`src/rtl/mc_control_fsm.sv`:
```
// Multicycle MIPS control unit.
// Sequences fetch/decode/execute/memory/writeback and drives datapath controls.
module mc_control_fsm #(
  parameter int RA_REG = 31
) (
  input  logic       clk,
  input  logic       rst_n,
  input  logic [5:0] opcode,
  input  logic [5:0] funct,
  input  logic       zero,
  output logic [2:0] alu_cmd,
  output logic       alu_src_a,
  output logic [1:0] alu_src_b,
  output logic [1:0] pc_src,
  output logic       pc_we,
  output logic       iord,
  output logic       mem_we,
  output logic       ir_we,
  output logic       reg_we,
  output logic [1:0] reg_dst,
  output logic [1:0] mem_to_reg,
  output logic       instr_done,
  output logic       illegal
);

  if (RA_REG < 0 || RA_REG > 31) begin : g_bad_ra
    $error("RA_REG must be a 5-bit register index");
  end

  typedef enum logic [4:0] {
    S_RESET, S_FETCH, S_DECODE, S_MEMADR, S_MEMRD,
    S_MEMWB, S_MEMWR, S_RTEX, S_RTWB, S_BEQ,
    S_BNE, S_JUMP, S_JAL, S_JR, S_ADDIEX,
    S_SLTIEX, S_IMMWB
  } state_t;

  localparam logic [5:0] OP_RT   = 6'h00;
  localparam logic [5:0] OP_J    = 6'h02;
  localparam logic [5:0] OP_JAL  = 6'h03;
  localparam logic [5:0] OP_BEQ  = 6'h04;
  localparam logic [5:0] OP_BNE  = 6'h05;
  localparam logic [5:0] OP_ADDI = 6'h08;
  localparam logic [5:0] OP_SLTI = 6'h0A;
  localparam logic [5:0] OP_LW   = 6'h23;
  localparam logic [5:0] OP_SW   = 6'h2B;

  localparam logic [5:0] F_JR  = 6'h08;
  localparam logic [5:0] F_ADD = 6'h20;
  localparam logic [5:0] F_SUB = 6'h22;
  localparam logic [5:0] F_AND = 6'h24;
  localparam logic [5:0] F_OR  = 6'h25;
  localparam logic [5:0] F_XOR = 6'h26;
  localparam logic [5:0] F_NOR = 6'h27;
  localparam logic [5:0] F_SLT = 6'h2A;

  localparam logic [2:0] A_ADD  = 3'b000;
  localparam logic [2:0] A_SUB  = 3'b001;
  localparam logic [2:0] A_XOR  = 3'b010;
  localparam logic [2:0] A_SLT  = 3'b011;
  localparam logic [2:0] A_AND  = 3'b100;
  localparam logic [2:0] A_NOR  = 3'b110;
  localparam logic [2:0] A_OR   = 3'b111;

  state_t state;
  state_t dec_next;
  logic   rt_ok;

  // Supported R-type ALU functions
  always_comb begin
    rt_ok = 1'b0;
    unique case (funct)
      F_ADD, F_SUB, F_XOR, F_SLT,
      F_AND, F_OR, F_NOR: rt_ok = 1'b1;
      default:            rt_ok = 1'b0;
    endcase
  end

  // Dispatch target out of DECODE; unsupported encodings refetch
  always_comb begin
    dec_next = S_FETCH;
    unique case (opcode)
      OP_RT: begin
        if (funct == F_JR) dec_next = S_JR;
        else if (rt_ok)    dec_next = S_RTEX;
        else               dec_next = S_FETCH;
      end
      OP_LW, OP_SW: dec_next = S_MEMADR;
      OP_BEQ:       dec_next = S_BEQ;
      OP_BNE:       dec_next = S_BNE;
      OP_J:         dec_next = S_JUMP;
      OP_JAL:       dec_next = S_JAL;
      OP_ADDI:      dec_next = S_ADDIEX;
      OP_SLTI:      dec_next = S_SLTIEX;
      default:      dec_next = S_FETCH;
    endcase
  end

  // State register; reset lands in RESET, stray codes recover to FETCH
  always_ff @(posedge clk or negedge rst_n) begin
    if (!rst_n) begin
      state <= S_RESET;
    end else begin
      unique case (state)
        S_RESET:  state <= S_FETCH;
        S_FETCH:  state <= S_DECODE;
        S_DECODE: state <= dec_next;
        S_MEMADR: state <= (opcode == OP_LW) ? S_MEMRD : S_MEMWR;
        S_MEMRD:  state <= S_MEMWB;
        S_RTEX:   state <= S_RTWB;
        S_ADDIEX: state <= S_IMMWB;
        S_SLTIEX: state <= S_IMMWB;
        default:  state <= S_FETCH;
      endcase
    end
  end

  // Output decode: Moore from state, except RTEX alu_cmd, branch pc_we, illegal
  always_comb begin
    alu_cmd    = A_ADD;
    alu_src_a  = 1'b0;
    alu_src_b  = 2'b00;
    pc_src     = 2'b00;
    pc_we      = 1'b0;
    iord       = 1'b0;
    mem_we     = 1'b0;
    ir_we      = 1'b0;
    reg_we     = 1'b0;
    reg_dst    = 2'b00;
    mem_to_reg = 2'b00;
    instr_done = 1'b0;
    illegal    = 1'b0;
    unique case (state)
      S_FETCH: begin
        ir_we     = 1'b1;
        alu_src_b = 2'b01;
        pc_we     = 1'b1;
      end
      S_DECODE: begin
        alu_src_b = 2'b11;
        illegal   = (dec_next == S_FETCH);
      end
      S_MEMADR, S_ADDIEX: begin
        alu_src_a = 1'b1;
        alu_src_b = 2'b10;
      end
      S_SLTIEX: begin
        alu_src_a = 1'b1;
        alu_src_b = 2'b10;
        alu_cmd   = A_SLT;
      end
      S_MEMRD: iord = 1'b1;
      S_MEMWB: begin
        mem_to_reg = 2'b01;
        reg_we     = 1'b1;
        instr_done = 1'b1;
      end
      S_MEMWR: begin
        iord       = 1'b1;
        mem_we     = 1'b1;
        instr_done = 1'b1;
      end
      S_RTEX: begin
        alu_src_a = 1'b1;
        unique case (funct)
          F_SUB:   alu_cmd = A_SUB;
          F_XOR:   alu_cmd = A_XOR;
          F_SLT:   alu_cmd = A_SLT;
          F_AND:   alu_cmd = A_AND;
          F_OR:    alu_cmd = A_OR;
          F_NOR:   alu_cmd = A_NOR;
          default: alu_cmd = A_ADD;
        endcase
      end
      S_RTWB: begin
        reg_dst    = 2'b01;
        reg_we     = 1'b1;
        instr_done = 1'b1;
      end
      S_BEQ, S_BNE: begin
        alu_src_a  = 1'b1;
        alu_cmd    = A_SUB;
        pc_src     = 2'b01;
        pc_we      = (state == S_BEQ) ? zero : ~zero;
        instr_done = 1'b1;
      end
      S_JUMP: begin
        pc_src     = 2'b10;
        pc_we      = 1'b1;
        instr_done = 1'b1;
      end
      S_JAL: begin
        pc_src     = 2'b10;
        pc_we      = 1'b1;
        reg_we     = 1'b1;
        reg_dst    = 2'b10;
        mem_to_reg = 2'b10;
        instr_done = 1'b1;
      end
      S_JR: begin
        pc_src     = 2'b11;
        pc_we      = 1'b1;
        instr_done = 1'b1;
      end
      S_IMMWB: begin
        reg_we     = 1'b1;
        instr_done = 1'b1;
      end
      default: ;
    endcase
  end

endmodule

```
`config.mk`:
```
export PLATFORM = ihp-sg13g2
export DESIGN_NAME = mc_control_fsm
export DESIGN_NICKNAME = d
export VERILOG_FILES = /design/src/rtl/mc_control_fsm.sv
export SDC_FILE = /design/constraint.sdc
export NUM_CORES = 1
export LEC_CHECK = 0
export ABC_AREA = 1
export ABC_CLOCK_PERIOD_IN_PS = 1000
export BUFFER_PORTS_ARGS = -buffer_cell sg13g2_buf_2
export CAP_MARGIN = 30
export CORE_AREA = 20 20 83 86
export DETAILED_ROUTE_END_ITERATION = 16
export DIE_AREA = 0 0 103 106
export HOLD_SLACK_MARGIN = 0.06
export PLACE_DENSITY = 0.64
export SETUP_SLACK_MARGIN = 0.2
export SLEW_MARGIN = 20
export SYNTH_ARGS = -nofsm -noshare
export SYNTH_HDL_FRONTEND = slang
export SYNTH_SLANG_ARGS = --single-unit
```
`constraint.sdc`:
```
create_clock -name clk -period 1 [get_ports clk]
set_clock_uncertainty 0.1 [all_clocks]
set_input_delay 0.05 -clock clk [delete_from_list [all_inputs] [get_ports clk]]
set_output_delay 0.05 -clock clk [all_outputs]
set_load 0.03 [all_outputs]
```
`ihp-sg13g2_excerpts/config.mk`:
```
# From ihp-sg13g2/config.mk (excerpt)
# A value set with ?= is a default, which the design's own settings replace.
export DONT_USE_CELLS += \
sg13g2_lgcp_1 \
sg13g2_sighold \
sg13g2_slgcp_1 \
sg13g2_dfrbp_2
export IO_PLACER_V ?= Metal2
export IO_PLACER_H ?= Metal3
export MIN_ROUTING_LAYER    ?= Metal2
export MAX_ROUTING_LAYER    ?= Metal5
```
`ihp-sg13g2_excerpts/tech.lef`:
```
# From ihp-sg13g2/lef/sg13g2_tech.lef (excerpt)
LAYER Metal2
  TYPE ROUTING ;
  DIRECTION VERTICAL ;
  PITCH 0.48 ;
  WIDTH 0.20 ;
END Metal2
LAYER Metal3
  TYPE ROUTING ;
  DIRECTION HORIZONTAL ;
  PITCH 0.42 ;
  WIDTH 0.20 ;
END Metal3
LAYER Metal4
  TYPE ROUTING ;
  DIRECTION VERTICAL ;
  PITCH 0.48 ;
  WIDTH 0.20 ;
END Metal4
LAYER Metal5
  TYPE ROUTING ;
  DIRECTION HORIZONTAL ;
  PITCH 0.42 ;
  WIDTH 0.20 ;
END Metal5
# From ihp-sg13g2/lef/sg13g2_stdcell.lef (excerpt)
SITE CoreSite
  CLASS CORE ;
  SIZE 0.48 BY 3.78 ;
END CoreSite
```
`ihp-sg13g2_excerpts/setRC.tcl`:
```
# From ihp-sg13g2/setRC.tcl (excerpt)
# kohm/um and pF/um, for estimates until the routed wires are extracted.
set_layer_rc -layer Metal2 -resistance 2.53519E-03 -capacitance 1.69121E-04
set_layer_rc -layer Metal3 -resistance 1.54329E-03 -capacitance 1.82832E-04
set_layer_rc -layer Metal4 -resistance 6.31424E-04 -capacitance 1.66454E-04
set_layer_rc -layer Metal5 -resistance 6.84051E-04 -capacitance 8.57431E-05
set_wire_rc -signal -resistance 2.07259E-03 -capacitance 1.73072E-04
set_wire_rc -clock -resistance 2.48603E-03 -capacitance 1.44812E-04
```
`ihp-sg13g2_excerpts/cells.lib`:
```
/* An excerpt, not the whole library; the values are those that the flow read. It holds, for a
   selection of cell families, the type with the most total area after synthesis (run 1). It also
   covers part of the worst setup path after layout (run 1). Delay tables are given for some arcs of
   that path. Further tables are examples, with their first few index points only. Everything else
   is left out. */
/* ihp-sg13g2/lib/sg13g2_stdcell_typ_1p20V_25C.lib */
library (sg13g2_stdcell_typ_1p20V_25C) {
  delay_model : table_lookup;
  capacitive_load_unit (1,pf);
  leakage_power_unit : "1pW";
  time_unit : "1ns";
  voltage_unit : "1V";
  nom_temperature : 25;
  nom_voltage : 1.2;
  operating_conditions (sg13g2_stdcell_typ_1p20V_25C) {
    process : 1;
    temperature : 25;
    voltage : 1.2;
  }
  power_lut_template (POWER_7x7ds1) {
    variable_1 : input_transition_time;
    variable_2 : total_output_net_capacitance;
  }
  lu_table_template (TIMING_DELAY_7x7ds1) {
    variable_1 : input_net_transition;
    variable_2 : total_output_net_capacitance;
  }
  power_lut_template (passive_POWER_7x1ds1) {
    variable_1 : input_transition_time;
  }
  cell (sg13g2_a21oi_1) {
    area : 9.072;
    cell_leakage_power : 114.477;
    pin (Y) {
      direction : "output";
      function : "!((A1*A2)+B1)";
    }
    pin (A1) {
      direction : "input";
      capacitance : 0.00301392;
      rise_capacitance : 0.00298592;
      fall_capacitance : 0.00304192;
    }
    pin (A2) {
      direction : "input";
      capacitance : 0.00304949;
      rise_capacitance : 0.00309582;
      fall_capacitance : 0.00300316;
    }
    pin (B1) {
      direction : "input";
      capacitance : 0.00287829;
      rise_capacitance : 0.0029488;
      fall_capacitance : 0.00280779;
    }
  }
  cell (sg13g2_dfrbpq_1) {
    area : 48.9888;
    cell_leakage_power : 510.516;
    pin (Q) {
      direction : "output";
      function : "IQ";
    }
    pin (CLK) {
      direction : "input";
      capacitance : 0.00276968;
      rise_capacitance : 0.00296935;
      fall_capacitance : 0.00253673;
      internal_power () {
        rise_power (passive_POWER_7x1ds1) {
          index_1 ("0.0186, 0.0966, 0.174");
          values ( \
            "0.0110468, 0.0106605, 0.0106869" \
          );
        }
      }
    }
    pin (D) {
      direction : "input";
      capacitance : 0.00141962;
      rise_capacitance : 0.00140953;
      fall_capacitance : 0.00142972;
    }
    pin (RESET_B) {
      direction : "input";
      capacitance : 0.00508666;
      rise_capacitance : 0.00509659;
      fall_capacitance : 0.00507838;
    }
    ff (IQ,IQN) {
      clear : "RESET_B'";
      clocked_on : "CLK";
      next_state : "D";
    }
  }
  cell (sg13g2_inv_1) {
    area : 5.4432;
    cell_leakage_power : 63.0032;
    pin (Y) {
      direction : "output";
      function : "!(A)";
    }
    pin (A) {
      direction : "input";
      capacitance : 0.00286745;
      rise_capacitance : 0.0029192;
      fall_capacitance : 0.00281571;
    }
  }
  cell (sg13g2_inv_4) {
    area : 10.8864;
    pin (Y) {
      direction : "output";
      function : "!(A)";
      timing () {
        related_pin : "A";
        timing_sense : negative_unate;
        timing_type : combinational;
        cell_rise (TIMING_DELAY_7x7ds1) {
          index_1 ("0.0186, 0.0966, 0.174, 0.3294, 0.6408, 1.263, 2.5074");
          index_2 ("0.001, 0.0936, 0.156, 0.2592, 0.432, 0.72, 1.2");
          values ( \
            "0.01671, 0.0844096, 0.127816, 0.19952, 0.319393, 0.519524, 0.852236", \
            "0.031066, 0.126824, 0.17191, 0.243966, 0.363921, 0.563875, 0.897199", \
            "0.0379709, 0.16034, 0.210845, 0.285806, 0.406411, 0.6062, 0.939507", \
            "0.0459545, 0.212193, 0.275806, 0.363018, 0.491678, 0.694287, 1.02737", \
            "0.0547583, 0.287164, 0.373185, 0.487323, 0.642389, 0.864387, 1.20605", \
            "0.0626853, 0.384039, 0.507319, 0.662527, 0.868879, 1.14411, 1.53181", \
            "0.0663318, 0.503964, 0.678712, 0.903827, 1.19042, 1.56368, 2.05668" \
          );
        }
      }
    }
    pin (A) {
      direction : "input";
      capacitance : 0.0112211;
      rise_capacitance : 0.0114223;
      fall_capacitance : 0.0110198;
    }
  }
  cell (sg13g2_nand2_1) {
    area : 7.2576;
    cell_leakage_power : 81.2456;
    pin (Y) {
      direction : "output";
      function : "!(A*B)";
      internal_power () {
        related_pin : "B";
        rise_power (POWER_7x7ds1) {
          index_1 ("0.0186, 0.0966");
          index_2 ("0.001, 0.0234, 0.039");
          values ( \
            "0.00191815, 0.00206323, 0.00203896", \
            "0.00176814, 0.00192937, 0.00193448" \
          );
        }
      }
    }
    pin (A) {
      direction : "input";
      capacitance : 0.00288593;
      rise_capacitance : 0.00292764;
      fall_capacitance : 0.00284422;
    }
    pin (B) {
      direction : "input";
      capacitance : 0.00297812;
      rise_capacitance : 0.00309603;
      fall_capacitance : 0.0028602;
    }
  }
  cell (sg13g2_nand3_1) {
    area : 9.072;
    pin (Y) {
      direction : "output";
      function : "!(A*B*C)";
      timing () {
        related_pin : "A";
        timing_sense : negative_unate;
        timing_type : combinational;
        cell_fall (TIMING_DELAY_7x7ds1) {
          index_1 ("0.0186, 0.0966, 0.174, 0.3294, 0.6408, 1.263, 2.5074");
          index_2 ("0.001, 0.0234, 0.039, 0.0648, 0.108, 0.18, 0.3");
          values ( \
            "0.0439296, 0.180243, 0.273306, 0.426913, 0.684112, 1.11264, 1.82685", \
            "0.0694206, 0.217081, 0.310674, 0.464647, 0.722055, 1.15111, 1.86538", \
            "0.0856332, 0.252329, 0.347774, 0.502035, 0.759518, 1.18809, 1.90242", \
            "0.108146, 0.311207, 0.416124, 0.575859, 0.834069, 1.2623, 1.97746", \
            "0.140848, 0.401689, 0.527262, 0.708536, 0.98259, 1.41476, 2.12781", \
            "0.187646, 0.531913, 0.692326, 0.915855, 1.23504, 1.70455, 2.43509", \
            "0.254861, 0.712685, 0.926169, 1.21319, 1.61689, 2.17871, 2.99382" \
          );
        }
      }
    }
    pin (A) {
      direction : "input";
      capacitance : 0.00287977;
      rise_capacitance : 0.00291574;
      fall_capacitance : 0.0028438;
    }
    pin (B) {
      direction : "input";
      capacitance : 0.00300949;
      rise_capacitance : 0.00311491;
      fall_capacitance : 0.00290407;
    }
    pin (C) {
      direction : "input";
      capacitance : 0.00297917;
      rise_capacitance : 0.00310025;
      fall_capacitance : 0.00285809;
    }
  }
  cell (sg13g2_nor2_1) {
    area : 7.2576;
    cell_leakage_power : 82.9235;
    pin (Y) {
      direction : "output";
      function : "!(A+B)";
    }
    pin (A) {
      direction : "input";
      capacitance : 0.00304068;
      rise_capacitance : 0.00301218;
      fall_capacitance : 0.00306918;
    }
    pin (B) {
      direction : "input";
      capacitance : 0.00291906;
      rise_capacitance : 0.00299277;
      fall_capacitance : 0.00284534;
    }
  }
}
```
## Use of the excerpt's cells after synthesis (run 1)

Cells by type:

| cell | count | area (um2) |
|---|---|---|
| dfrbpq_1 | 5 | 244.9 |
| nand2_1 | 33 | 239.5 |
| nor2_1 | 23 | 166.9 |
| nand3_1 | 16 | 145.2 |
| inv_1 | 19 | 103.4 |
| a21oi_1 | 4 | 36.3 |
| inv_4 | 3 | 32.7 |
| other types (14) | 30 | 313.9 |
| all cells | 133 | 1282.7 |

## Cell delays on the worst setup path of the routed design (run 1)

Loads are pin plus wire capacitance. Wire resistance can move a delay away from a plain table lookup.

| launch | value |
|---|---|
| path type | register -> output |
| launch clock arrival | 0.1516 ns |

Arc by arc:

| cell | pins | edge in and out | input wire delay (ns) | input transition (ns) | fanout | load (pF) | cell delay (ns) | arrival at the output (ns) |
|---|---|---|---|---|---|---|---|---|
| dfrbpq_2 | CLK->Q | rise->fall | 0.0000 | 0.0498 | 2 | 0.0187 | 0.2058 | 0.3573 |
| inv_4 | A->Y | fall->rise | 0.0002 | 0.0413 | 3 | 0.0112 | 0.0292 | 0.3868 |
| nand3_1 | A->Y | rise->fall | 0.0001 | 0.0226 | 3 | 0.0152 | 0.1322 | 0.5191 |
| buf_2 | A->X | fall->fall | 0.0002 | 0.1445 | 2 | 0.0118 | 0.1272 | 0.6464 |
| nor2_2 | B->Y | fall->rise | 0.0002 | 0.0346 | 2 | 0.0193 | 0.0930 | 0.7396 |
| nor2_1 | A->Y | rise->fall | 0.0004 | 0.0961 | 1 | 0.0073 | 0.0715 | 0.8114 |
| nand3_1 | C->Y | fall->rise | 0.0001 | 0.0461 | 1 | 0.0039 | 0.0510 | 0.8625 |
| buf_2 | A->X | rise->rise | 0.0000 | 0.0487 | 1 | 0.0373 | 0.1258 | 0.9884 |

| at the end point | value |
|---|---|
| arrival time | 0.9893 ns |
| data required time | 0.8500 ns |
| setup slack | -0.1393 ns |

==> qor.csv, run 1 <==
stage;metric;value;unit
outcome;status;complete, but fails checks;
outcome;violated checks;negative setup slack;
placed_design;Post-DP HPWL;3010;um
placed_design;PortBufs;33;
clocking;CTS sink cnt;5;
power_and_ir_drop;Max VDD drop;11600;uV
hold_path;Worst Min Path Start;opcode[3];
power_and_ir_drop;Power Density;939;nW/um2
route;Post-DRT Antenna Nets;0;
logic_synthesis;synthesized area;1280;um2
grt;Metal2 GRT Util;15.6;%
logic_synthesis;Yosys top cell area share;19.1;%
final_layout;max reg flops;5;
grt;vias in the first global route;1028;
worst_setup_path;CP Launch Type;register;
hold_path;Hold Path Class;input port to register;
route;vias;1069;
sta;Final WS setup;-0.139;ns
sta;Worst-Margin Slew;0.184;ns
worst_setup_path;CP Data Required Time;0.85;ns
final_layout;Top Registers;state: 5 flops;
route;WL Metal4;449;um
clocking;Clock transition at path regs;0.05;ns
logic_synthesis;post-synthesis sequential area ratio;19.1;%
logic_synthesis;Synth Flop Type;dfrbpq_1;
job;total of max-cap violations;0;
floorplan;chip height;106;um
logic_synthesis;leading area contributor after synthesis;dfrbpq_1;
floorplan;row count;16;
clocking;CTS tree;built;
clocking;clk root buf;buf_2;
grt;GRT Metal4 Usage;0.598;%
logic_synthesis;top post-synthesis cells by area;dfrbpq_1 19%, nand2_1 19%, nor2_1 13%, nand3_1 11%, inv_1 8.1%;
grt;GR peak layer;Metal2;
logic_synthesis;Post-synth top cells;33 x nand2_1, 23 x nor2_1, 19 x inv_1;
route;Metal2 wire length;2280;um
clocking;clk buf depth;2;
clocking;clock insertion delay at the later pin of the skew report;0.15;ns
logic_synthesis;Yosys reg bits;5;
grt;largest net degree at the start of global routing;6;
final_layout;share of layout cells above drive strength 1;45.2;%
logic_synthesis;number of synthesis warnings;1;
worst_setup_path;Crit. End Element;output pin;
logic_synthesis;most frequent cell after synthesis;nand2_1;
sta;Slew Limit Fails;0;
route;number of vias per cell;5.37;
sta;final hold vios;0;
route;detailed-route DRC error count;0;
logic_synthesis;Syn Nets;148;
final_layout;Area Overhead vs Synth;68.3;%
floorplan;CORE AREA;3770;um2
sta;Max Fclk;878;MHz
floorplan;tap cells;0;
final_layout;Final Util;57.2;%
route;Routed Metal3 length;1490;um
worst_setup_path;crit-path max FO;3;
logic_synthesis;Netlist cell types;21;
sta;setup violators final;20;
worst_setup_path;crit path from;state[4]$_DFF_PN0_;
grt;first-pass GRT wire length;6350;um
power_and_ir_drop;Pwr Total;2.03;mW
sta;final worst path period need;1.14;ns
worst_setup_path;RR Startpoint;state[4]$_DFF_PN0_;
final_layout;most flop-heavy register;state;
power_and_ir_drop;LEAKAGE;119;nW
grt;GR Layer Usage Metal3;6.48;%
clocking;# H-tree levels;1;
floorplan;initial core utilization;34.0;%
route;Post-Route WL;4220;um
floorplan;IO Count;34;
sta;setup TNS;-1.34;ns
worst_setup_path;Crit Path Class;register to output pin;
floorplan;die area;10900;um2
logic_synthesis;Syn Inst Count;133;
grt;overall routing resource usage;5.30;%
sta;Slew HR;92.7;%
grt;Overflow after GRT;0;
clocking;total CTS buffers;3;
sta;max-fanout violation count;0;
sta;RSZ-0062 raised after global routing;yes;
route;drt first pass iters;4;
route;DRT iter0 DRCs;100;
worst_setup_path;Critical Path AT;0.99;ns
floorplan;Die X;103;um
logic_synthesis;mean post-synth cell area;9.64;um2
route;WL/cell;21.2;um
final_layout;Diodes inserted;0;
final_layout;Fill cells;227;
sta;final period utilization;114;%
final_layout;Post-layout nets;215;
grt;initial antenna violation count;0;
placed_design;RD Place Congestion;0.549;
## layout by cell type, fill, tap and decap left out, types with 2 or more instances in the layout
cell type | synthesis | routed
buf_1 | 1 | 21
nor2_1 | 23 | 15
nand2_1 | 33 | 25
o21ai_1 | 4 | 4
nand2b_1 | 3 | 3
nor2_2 | 5 | 13
inv_4 | 3 | 3
nand3_1 | 16 | 16
nor2b_1 | 2 | 2
nor3_1 | 4 | 2
a21oi_2 | 1 | 4
buf_2 | 0 | 30
nor3_2 | 1 | 3
buf_8 | 0 | 13
inv_1 | 19 | 15
dfrbpq_2 | 0 | 4
nand2_2 | 3 | 11
xor2_1 | 2 | 2
inv_2 | 1 | 6
## power by group
part | internal, mW | switching [mW]
logic | 0.661 | 0.829
clock network | 0.0620 | 0.0586
registers | 0.376 | 0.0412
## routing by layer
| layer | part of all wire (%) | vias up |
|---|---|---|
| Metal5 | 0 | - |
| Metal4 | 11 | 0 |
| Metal3 | 35 | 57 |
| Metal2 | 54 | 463 |
| Metal1 | - | 549 |
## path summary, 6_finish.rpt
| path | end | slack [ns] | cells past startpoint |
|---|---|---|---|
| hold reg to reg | state[4]$_DFF_PN0_ | 0.34 | 3 |
| min in group asynchronous | state[4]$_DFF_PN0_ | 0.39 | 2 |
| setup reg to reg | state[3]$_DFF_PN0_ | -0.08 | 9 |
| setup / recovery | instr_done | -0.14 | 7 |
| hold / removal | state[1]$_DFF_PN0_ | 0.13 | 5 |
| max in group asynchronous | state[3]$_DFF_PN0_ | 0.37 | 2 |
## critical path: stages (launching register included)
cell and delay, ns:
dfrbpq_2 0.21, inv_4 0.03, nand3_1 0.13, buf_2 0.13, nor2_2 0.09, nor2_1 0.07, nand3_1 0.05, buf_2 0.13
## what timing repair did
| action | CTS | global route |
|---|---|---|
| hold buffers | 1 | 0 |
| setup buffers | 18 | 6 |
| hold endpoints to repair | 5 | 0 |
| resized for setup | 44 | 10 |
| pin swaps | 11 | 4 |
| setup endpoints to repair | 23 | 24 |
## per-stage QoR
stage	cells	setup WS (ns)	instance area, um2	hold slack [ns]
after floorplan	133	-0.00605	1320	0.0470
after global placement	170	0.0225	1640	0.162
after detailed placement	170	0.00564	1640	0.162
after CTS	193	-0.0970	2050	0.136
after global routing	199	-0.199	2160	0.152
final	199	-0.139	2160	0.134
## layout make-up
type	instances	area (um2)	area share, %
Clock buffer	3	27.2	1.26
Clock inverter	1	5.44	0.252
Timing Repair Buffer	63	735	34.0
Inverter	23	152	7.06
Sequential cell	5	252	11.7
Multi-Input combinational cell	104	987	45.7
## cell families after synthesis
logic type | Yosys count | share of synthesized area [%]
buffers and inverters | 24 | 11.7
XOR/XNOR | 2 | 2.26
AO/OA/AOI/OAI | 10 | 7.64
flip-flops | 5 | 19.1
AND/OR/NAND/NOR | 92 | 59.3
Note: power is estimated with default switching activity, not from simulation.
==> run 2: changes to the inputs <==
--- a/config.mk
+++ b/config.mk
@@ -9,11 +9,13 @@
 export ABC_CLOCK_PERIOD_IN_PS = 1000
 export BUFFER_PORTS_ARGS = -buffer_cell sg13g2_buf_2
 export CAP_MARGIN = 30
-export CORE_AREA = 20 20 83 86
+export CELL_PAD_IN_SITES_DETAIL_PLACEMENT = 1
+export CELL_PAD_IN_SITES_GLOBAL_PLACEMENT = 2
+export CORE_MARGIN = 20
+export CORE_UTILIZATION = 25
 export DETAILED_ROUTE_END_ITERATION = 16
-export DIE_AREA = 0 0 103 106
 export HOLD_SLACK_MARGIN = 0.06
-export PLACE_DENSITY = 0.64
+export PLACE_DENSITY = 0.86
 export SETUP_SLACK_MARGIN = 0.2
 export SLEW_MARGIN = 20
 export SYNTH_ARGS = -nofsm -noshare
==> run 2 against run 1 <==
  * The flow still finishes with violations (negative setup slack)
  * Sequential power is 4% higher
  * Design area increased by 3.4%
  * Non-clock buffer count rose by 3
  * Clock power up 39%
  * Sequential share of layout area fell by 0.30 points
  * Count of clock-buffer cells in the layout stayed put
  * Critical path depth did not move
  * Worst setup slack better by 0.011 ns
  * Maximum frequency is 0.99% higher
  * Critical path type unchanged
  * Highest routed layer unchanged
==> qor.csv, run 2 (synthesis results as in run 1) <==
stage;metric;value;unit;change
outcome;status;complete, but fails checks;;unchanged
outcome;violated checks;negative setup slack;;unchanged
grt;overall routing resource usage;5.02;%;was 5.30%
final_layout;leading cell types in the layout, fill and taps excluded;30 x buf_2, 25 x nand2_1, 20 x buf_1;;was 30 x buf_2, 25 x nand2_1, 21 x buf_1
grt;vias in the first global route;1112;;was 1028
power_and_ir_drop;P_int;1.19;mW;was 1.10 mW
sta;Max Fclk;886;MHz;was 878 MHz
clocking;clk root buf;buf_4;;was buf_2
power_and_ir_drop;Pwr Total;2.13;mW;was 2.03 mW
power_and_ir_drop;Power Density;953;nW/um2;was 939 nW/um2
route;vias;1026;;was 1069
placed_design;Post-DP HPWL;3400;um;was 3010 um
route;Post-DRT Antenna Nets;0;;unchanged
route;Post-Route WL;4400;um;was 4220 um
power_and_ir_drop;Seq pwr share;20.4;%;was 20.6%
power_and_ir_drop;Max VDD drop;4820;uV;was 11600 uV
power_and_ir_drop;combinational fraction of design power;71.6;%;was 73.5%
floorplan;row count;18;;was 16
worst_setup_path;Crit Path Class;register to output pin;;unchanged
worst_setup_path;Crit. End Element;output pin;;unchanged
worst_setup_path;Critical Path AT;0.98;ns;was 0.99 ns
grt;initial antenna violation count;0;;unchanged
final_layout;Top Registers;state: 5 flops;;unchanged
final_layout;Fill cells;386;;was 227
route;drt first pass iters;4;;unchanged
final_layout;design area;2230;um2;was 2160 um2
sta;final worst path period need;1.13;ns;was 1.14 ns
power_and_ir_drop;Switching Fraction;43.9;%;was 45.8%
clocking;CTS tree;built;;unchanged
worst_setup_path;Crit path largest cell delay;0.20;ns;was 0.21 ns
floorplan;chip height;112;um;was 106 um
placed_design;Post-Place Cell Area;1660;um2;was 1640 um2
clocking;# H-tree levels;1;;unchanged
grt;largest net degree at the start of global routing;6;;unchanged
final_layout;Reg area;254;um2;was 252 um2
worst_setup_path;Worst Path Buf+Inv;3;;unchanged
sta;Worst-Margin Slew;0.222;ns;was 0.184 ns
placed_design;PortBufs;33;;unchanged
final_layout;multi-input logic area;985;um2;was 987 um2
floorplan;initial core utilization;26.5;%;was 34.0%
sta;Slew Limit Fails;0;;unchanged
final_layout;share of layout cells above drive strength 1;50.0;%;was 45.2%
power_and_ir_drop;clock group share of total power;7.9;%;was 6.0%
floorplan;CORE AREA;4830;um2;was 3770 um2
final_layout;Diodes inserted;0;;unchanged
final_layout;commonest non-fill, non-tap cell in the layout;buf_2;;unchanged
sta;hold slack;0.124;ns;was 0.134 ns
clocking;CTS sink cnt;5;;unchanged
placed_design;dpl cells;172;;was 170
clocking;clk buf depth;2;;unchanged
final_layout;most flop-heavy register;state;;unchanged
hold_path;Hold Path Class;input port to register;;unchanged
route;number of vias per cell;5.08;;was 5.37
worst_setup_path;crit-path cells;nor2_2, nand2_2, buf_2, nor2_2, inv_2, nand3_1, buf_2;;was inv_4, nand3_1, buf_2, nor2_2, nor2_1, nand3_1, buf_2
worst_setup_path;CP Launch Type;register;;unchanged
worst_setup_path;crit-path max FO;5;;was 3
clocking;clock insertion delay at the later pin of the skew report;0.16;ns;was 0.15 ns
worst_setup_path;CP Data Required Time;0.85;ns;about the same
route;WL/cell;21.8;um;was 21.2 um
final_layout;max reg flops;5;;unchanged
power_and_ir_drop;LEAKAGE;160;nW;was 119 nW
clocking;total CTS buffers;3;;unchanged
sta;max-fanout violation count;0;;unchanged
sta;Final WS setup;-0.128;ns;was -0.139 ns
final_layout;fin cells;202;;was 199
final_layout;Area Overhead vs Synth;74.0;%;was 68.3%
worst_setup_path;Max stage delay cell, worst path;dfrbpq_2;;unchanged
sta;Slew HR;91.1;%;was 92.7%
placed_design;dpl ws;-0.0179;ns;was 0.00564 ns
clocking;Clock transition at path regs;0.03;ns;was 0.05 ns
sta;final hold vios;0;;unchanged
floorplan;tap cells;0;;unchanged
grt;first-pass GRT wire length;7030;um;was 6350 um
worst_setup_path;reg2reg setup slack;-0.09;ns;was -0.08 ns
power_and_ir_drop;Switch Pwr;0.934;mW;was 0.929 mW
sta;final period utilization;113;%;was 114%
route;DRT iter0 DRCs;34;;was 100
sta;setup violators final;20;;unchanged
job;total of max-cap violations;0;;unchanged
floorplan;IO Count;34;;unchanged
floorplan;die area;12500;um2;was 10900 um2
placed_design;RD Place Congestion;0.540;;was 0.549
final_layout;Post-layout nets;218;;was 215
sta;RSZ-0062 raised after global routing;yes;;unchanged
worst_setup_path;cell family with most CP delay;simple AND/OR/NAND/NOR gates;;unchanged
grt;Overflow after GRT;0;;unchanged
floorplan;Die X;112;um;was 103 um
route;detailed-route DRC error count;0;;unchanged
[run 2: final timing paths]
| path | from | to | depth (start not counted) |
|---|---|---|---|
| setup / recovery | state[1]$_DFF_PN0_ | pc_we | 7 |
| hold / removal | opcode[3] | state[1]$_DFF_PN0_ | 5 |
| setup reg to reg | state[0]$_DFF_PN0_ | state[3]$_DFF_PN0_ | 8 |
| hold reg to reg | state[1]$_DFF_PN0_ | state[4]$_DFF_PN0_ | 3 |
| max in group asynchronous | rst_n | state[0]$_DFF_PN0_ | 2 |
| min in group asynchronous | rst_n | state[1]$_DFF_PN0_ | 2 |
[run 2: worst reg2reg max path, delay by kind of cell, from the launching register on]
kind | cells | stage delay (ns)
buf+inv | 5 | 0.36
simple gates | 3 | 0.30
flops | 1 | 0.21
[run 2: metal layers]
metal | up-vias | wire, um | GRT usage [%]
Metal5 | - | 0 | 0
Metal4 | 0 | 81 | 0
Metal3 | 11 | 1610 | 6.22
Metal2 | 462 | 2720 | 15.1
Metal1 | 553 | - | -
[run 2: power groups by stage]
stage / Sequential, mW / Clock [mW] / Combinational [mW]
finish: 0.435 / 0.168 / 1.52
global route: 0.438 / 0.181 / 1.63
CTS: 0.429 / 0.165 / 1.43
detailed placement: 0.424 / 0 / 1.02
global placement: 0.419 / 0 / 1.00
floorplan: 0.413 / 0 / 0.658
[run 2: cell type report]
cell class / count / share of cell area (%)
Clock inverter: 1 / 0.244
Multi-Input combinational cell: 104 / 44.1
Sequential cell: 5 / 11.4
Inverter: 23 / 7.40
Clock buffer: 3 / 1.95
Timing Repair Buffer: 66 / 34.9
[run 2: timing repair]
action / 4_1_cts / 5_1_grt
pin swaps: 9 / 8
endpoints found under the setup margin: 24 / 24
resized for setup: 55 / 11
setup buffers: 21 / 4
hold buffers: 1 / 0
endpoints found under the hold margin: 5 / 0
[run 2: per-stage QoR]
| stage | util [%] | TNS, ns |
|---|---|---|
| after CTS | 44.7 | -0.962 |
| final | 46.2 | -1.45 |
| after detailed placement | 34.3 | -0.0194 |
| after global placement | 34.3 | 0 |
| after floorplan | - | -0.0124 |
| after global routing | 46.2 | -2.50 |
==> run 3: changes to the inputs <==
--- a/config.mk
+++ b/config.mk
@@ -15,7 +15,8 @@
 export CORE_UTILIZATION = 25
 export DETAILED_ROUTE_END_ITERATION = 16
 export HOLD_SLACK_MARGIN = 0.06
-export PLACE_DENSITY = 0.86
+export MAX_ROUTING_LAYER = Metal4
+export PLACE_DENSITY_LB_ADDON = 0.12
 export SETUP_SLACK_MARGIN = 0.2
 export SLEW_MARGIN = 20
 export SYNTH_ARGS = -nofsm -noshare
==> run 3 against run 2 <==
  * The run still ends with negative setup slack unresolved
  * Global-route usage up 1.6 points
  * Critical path type unchanged
  * Power down 1.1%
  * Count of clock-buffer cells in the layout unchanged
  * Non-clock buffer count down 4
  * Combinational power about the same
  * Design area down 1.5%
  * Largest power group unchanged
  * Utilization down 0.68 points
  * First-iteration DRC count up 15%
  * Worst setup slack worse by 0.016 ns
  * Maximum frequency down 1.4%
==> qor.csv, run 3 (synthesis results as in run 1) <==
stage;metric;value;unit;change
clocking;CTS tree;built;;unchanged
placed_design;dpl ws;-0.0287;ns;was -0.0179 ns
final_layout;most flop-heavy register;state;;unchanged
worst_setup_path;crit-path cells;inv_4, nand3_1, nor2_2, inv_4, nor2_2, nand2_2, nor2_2, buf_8;;was nor2_2, nand2_2, buf_2, nor2_2, inv_2, nand3_1, buf_2
final_layout;Final Util;45.5;%;was 46.2%
route;detailed-route DRC error count;0;;unchanged
floorplan;IO Count;34;;unchanged
sta;max-fanout violation count;0;;unchanged
sta;final period utilization;114;%;was 113%
hold_path;Worst Min Path Start;opcode[3];;unchanged
placed_design;RD Place Congestion;0.627;;was 0.540
clocking;clock insertion delay at the later pin of the skew report;0.16;ns;about the same
clocking;clk buf depth;2;;unchanged
sta;Final WS setup;-0.145;ns;was -0.128 ns
route;WL/cell;21.4;um;was 21.8 um
sta;hold slack;0.113;ns;was 0.124 ns
job;total of max-cap violations;0;;unchanged
floorplan;initial core utilization;26.5;%;unchanged
grt;overall routing resource usage;6.59;%;was 5.02%
placed_design;Post-DP HPWL;3390;um;was 3400 um
route;number of vias per cell;5.00;;was 5.08
grt;largest net degree at the start of global routing;6;;unchanged
worst_setup_path;Crit path largest cell delay;0.20;ns;about the same
floorplan;Die X;112;um;unchanged
worst_setup_path;Crit. End Element;output pin;;unchanged
final_layout;leading cell types in the layout, fill and taps excluded;29 x buf_2, 21 x nand2_1, 18 x buf_1;;was 30 x buf_2, 25 x nand2_1, 20 x buf_1
grt;vias in the first global route;1103;;was 1112
placed_design;PortBufs;33;;unchanged
floorplan;CORE AREA;4830;um2;unchanged
sta;final hold vios;0;;unchanged
clocking;# H-tree levels;1;;unchanged
worst_setup_path;crit-path max FO;4;;was 5
worst_setup_path;Critical Path AT;0.99;ns;was 0.98 ns
floorplan;row count;18;;unchanged
floorplan;tap cells;0;;unchanged
route;Routed Metal3 length;1480;um;was 1610 um
route;DRT iter0 DRCs;39;;was 34
power_and_ir_drop;Max VDD drop;6190;uV;was 4820 uV
floorplan;chip height;112;um;unchanged
floorplan;die area;12500;um2;unchanged
final_layout;Diodes inserted;0;;unchanged
clocking;clk root buf;buf_4;;unchanged
clocking;Clock transition at path regs;0.03;ns;about the same
final_layout;max reg flops;5;;unchanged
sta;RSZ-0062 raised after global routing;yes;;unchanged
sta;Worst-Margin Slew;0.199;ns;was 0.222 ns
grt;first-pass GRT wire length;6720;um;was 7030 um
sta;Slew HR;92.0;%;was 91.1%
worst_setup_path;Worst Path Buf+Inv;3;;unchanged
clocking;CTS sink cnt;5;;unchanged
worst_setup_path;cell family with most CP delay;simple AND/OR/NAND/NOR gates;;unchanged
route;Post-Route WL;4230;um;was 4400 um
grt;Overflow after GRT;0;;unchanged
worst_setup_path;CP Launch Type;register;;unchanged
route;drt first pass iters;4;;unchanged
outcome;violated checks;negative setup slack;;unchanged
clocking;total CTS buffers;3;;unchanged
final_layout;Area Overhead vs Synth;71.4;%;was 74.0%
hold_path;Hold Path Class;input port to register;;unchanged
power_and_ir_drop;Pwr Total;2.10;mW;was 2.13 mW
power_and_ir_drop;Power Density;956;nW/um2;was 953 nW/um2
outcome;status;complete, but fails checks;;unchanged
final_layout;Post-layout nets;214;;was 218
route;Post-DRT Antenna Nets;0;;unchanged
worst_setup_path;RR Startpoint;state[4]$_DFF_PN0_;;was state[0]$_DFF_PN0_
route;WL Metal4;20;um;was 81 um
grt;initial antenna violation count;0;;unchanged
worst_setup_path;crit path from;state[4]$_DFF_PN0_;;was state[1]$_DFF_PN0_
sta;setup TNS;-1.65;ns;was -1.45 ns
final_layout;commonest non-fill, non-tap cell in the layout;buf_2;;unchanged
final_layout;Fill cells;382;;was 386
worst_setup_path;Max stage delay cell, worst path;dfrbpq_2;;unchanged
sta;final worst path period need;1.14;ns;was 1.13 ns
worst_setup_path;CP Data Required Time;0.85;ns;about the same
worst_setup_path;most frequent CP cell;nor2_2;;
final_layout;Top Registers;state: 5 flops;;unchanged
worst_setup_path;Crit Path Class;register to output pin;;unchanged
route;Metal2 wire length;2730;um;was 2720 um
sta;Slew Limit Fails;0;;unchanged
power_and_ir_drop;LEAKAGE;162;nW;was 160 nW
sta;setup violators final;21;;was 20
final_layout;share of layout cells above drive strength 1;50.5;%;was 50.0%
sta;Max Fclk;874;MHz;was 886 MHz
route;vias;990;;was 1026
==> run 3: changes by cell type in the layout (fill, tap and decap cells not counted), sizes merged <==
cell	before	now
buf	68	64
==> run 3: repair_timing <==
action,in CTS,in global routing
endpoints found under the setup margin,24,24
gates resized for setup,49,16
setup buffers,14,5
hold buffers,1,0
endpoints found under the hold margin,5,0
pin swaps,9,10
==> run 3: final cells by class <==
class	instances	area [um2]	share of cell area (%)
Timing Repair Buffer	62	740	33.7
Clock inverter	1	5.44	0.248
Inverter	23	160	7.26
Clock buffer	3	43.5	1.98
Sequential cell	5	254	11.6
Multi-Input combinational cell	104	996	45.3
==> run 3: final timing paths <==
kind,endpoint,cells after the start,slack (ns)
worst max-delay path,illegal,8,-0.14
worst min-delay path,state[1]$_DFF_PN0_,5,0.11
worst max register to register,state[1]$_DFF_PN0_,8,-0.08
worst min register to register,state[4]$_DFF_PN0_,4,0.33
max in group asynchronous,state[0]$_DFF_PN0_,2,0.41
min in group asynchronous,state[1]$_DFF_PN0_,2,0.37
==> run 3: routing by layer <==
metal   GRT usage [%]  vias up  part of all wire, %
Metal5              -        -                    0
Metal4              0        0                 0.47
Metal3           6.05        7                   35
Metal2           13.9      435                   65
Metal1              -      548                    -
==> run 3: through the flow <==
| stage | instances | cell area, um2 |
|---|---|---|
| 6_report | 198 | 2200 |
| 3_5_place_dp | 174 | 1670 |
| 4_1_cts | 193 | 2090 |
| 5_1_grt | 198 | 2200 |
| 3_3_place_gp | 174 | 1670 |
| 2_1_floorplan | 133 | 1320 |
==> run 3: worst min-delay path, delay by kind of cell <==
kind	cells	cell delay (ns)
buffers and inverters	2	0.10
AOI/OAI and AO/OA	1	0.07
and+or+nand+nor	2	0.08
==> run 3: power breakdown <==
| group | internal, mW | switching [mW] |
|---|---|---|
| registers | 0.379 | 0.0576 |
| clock network | 0.112 | 0.0560 |
| logic | 0.683 | 0.815 |
| total | 1.17 | 0.928 |
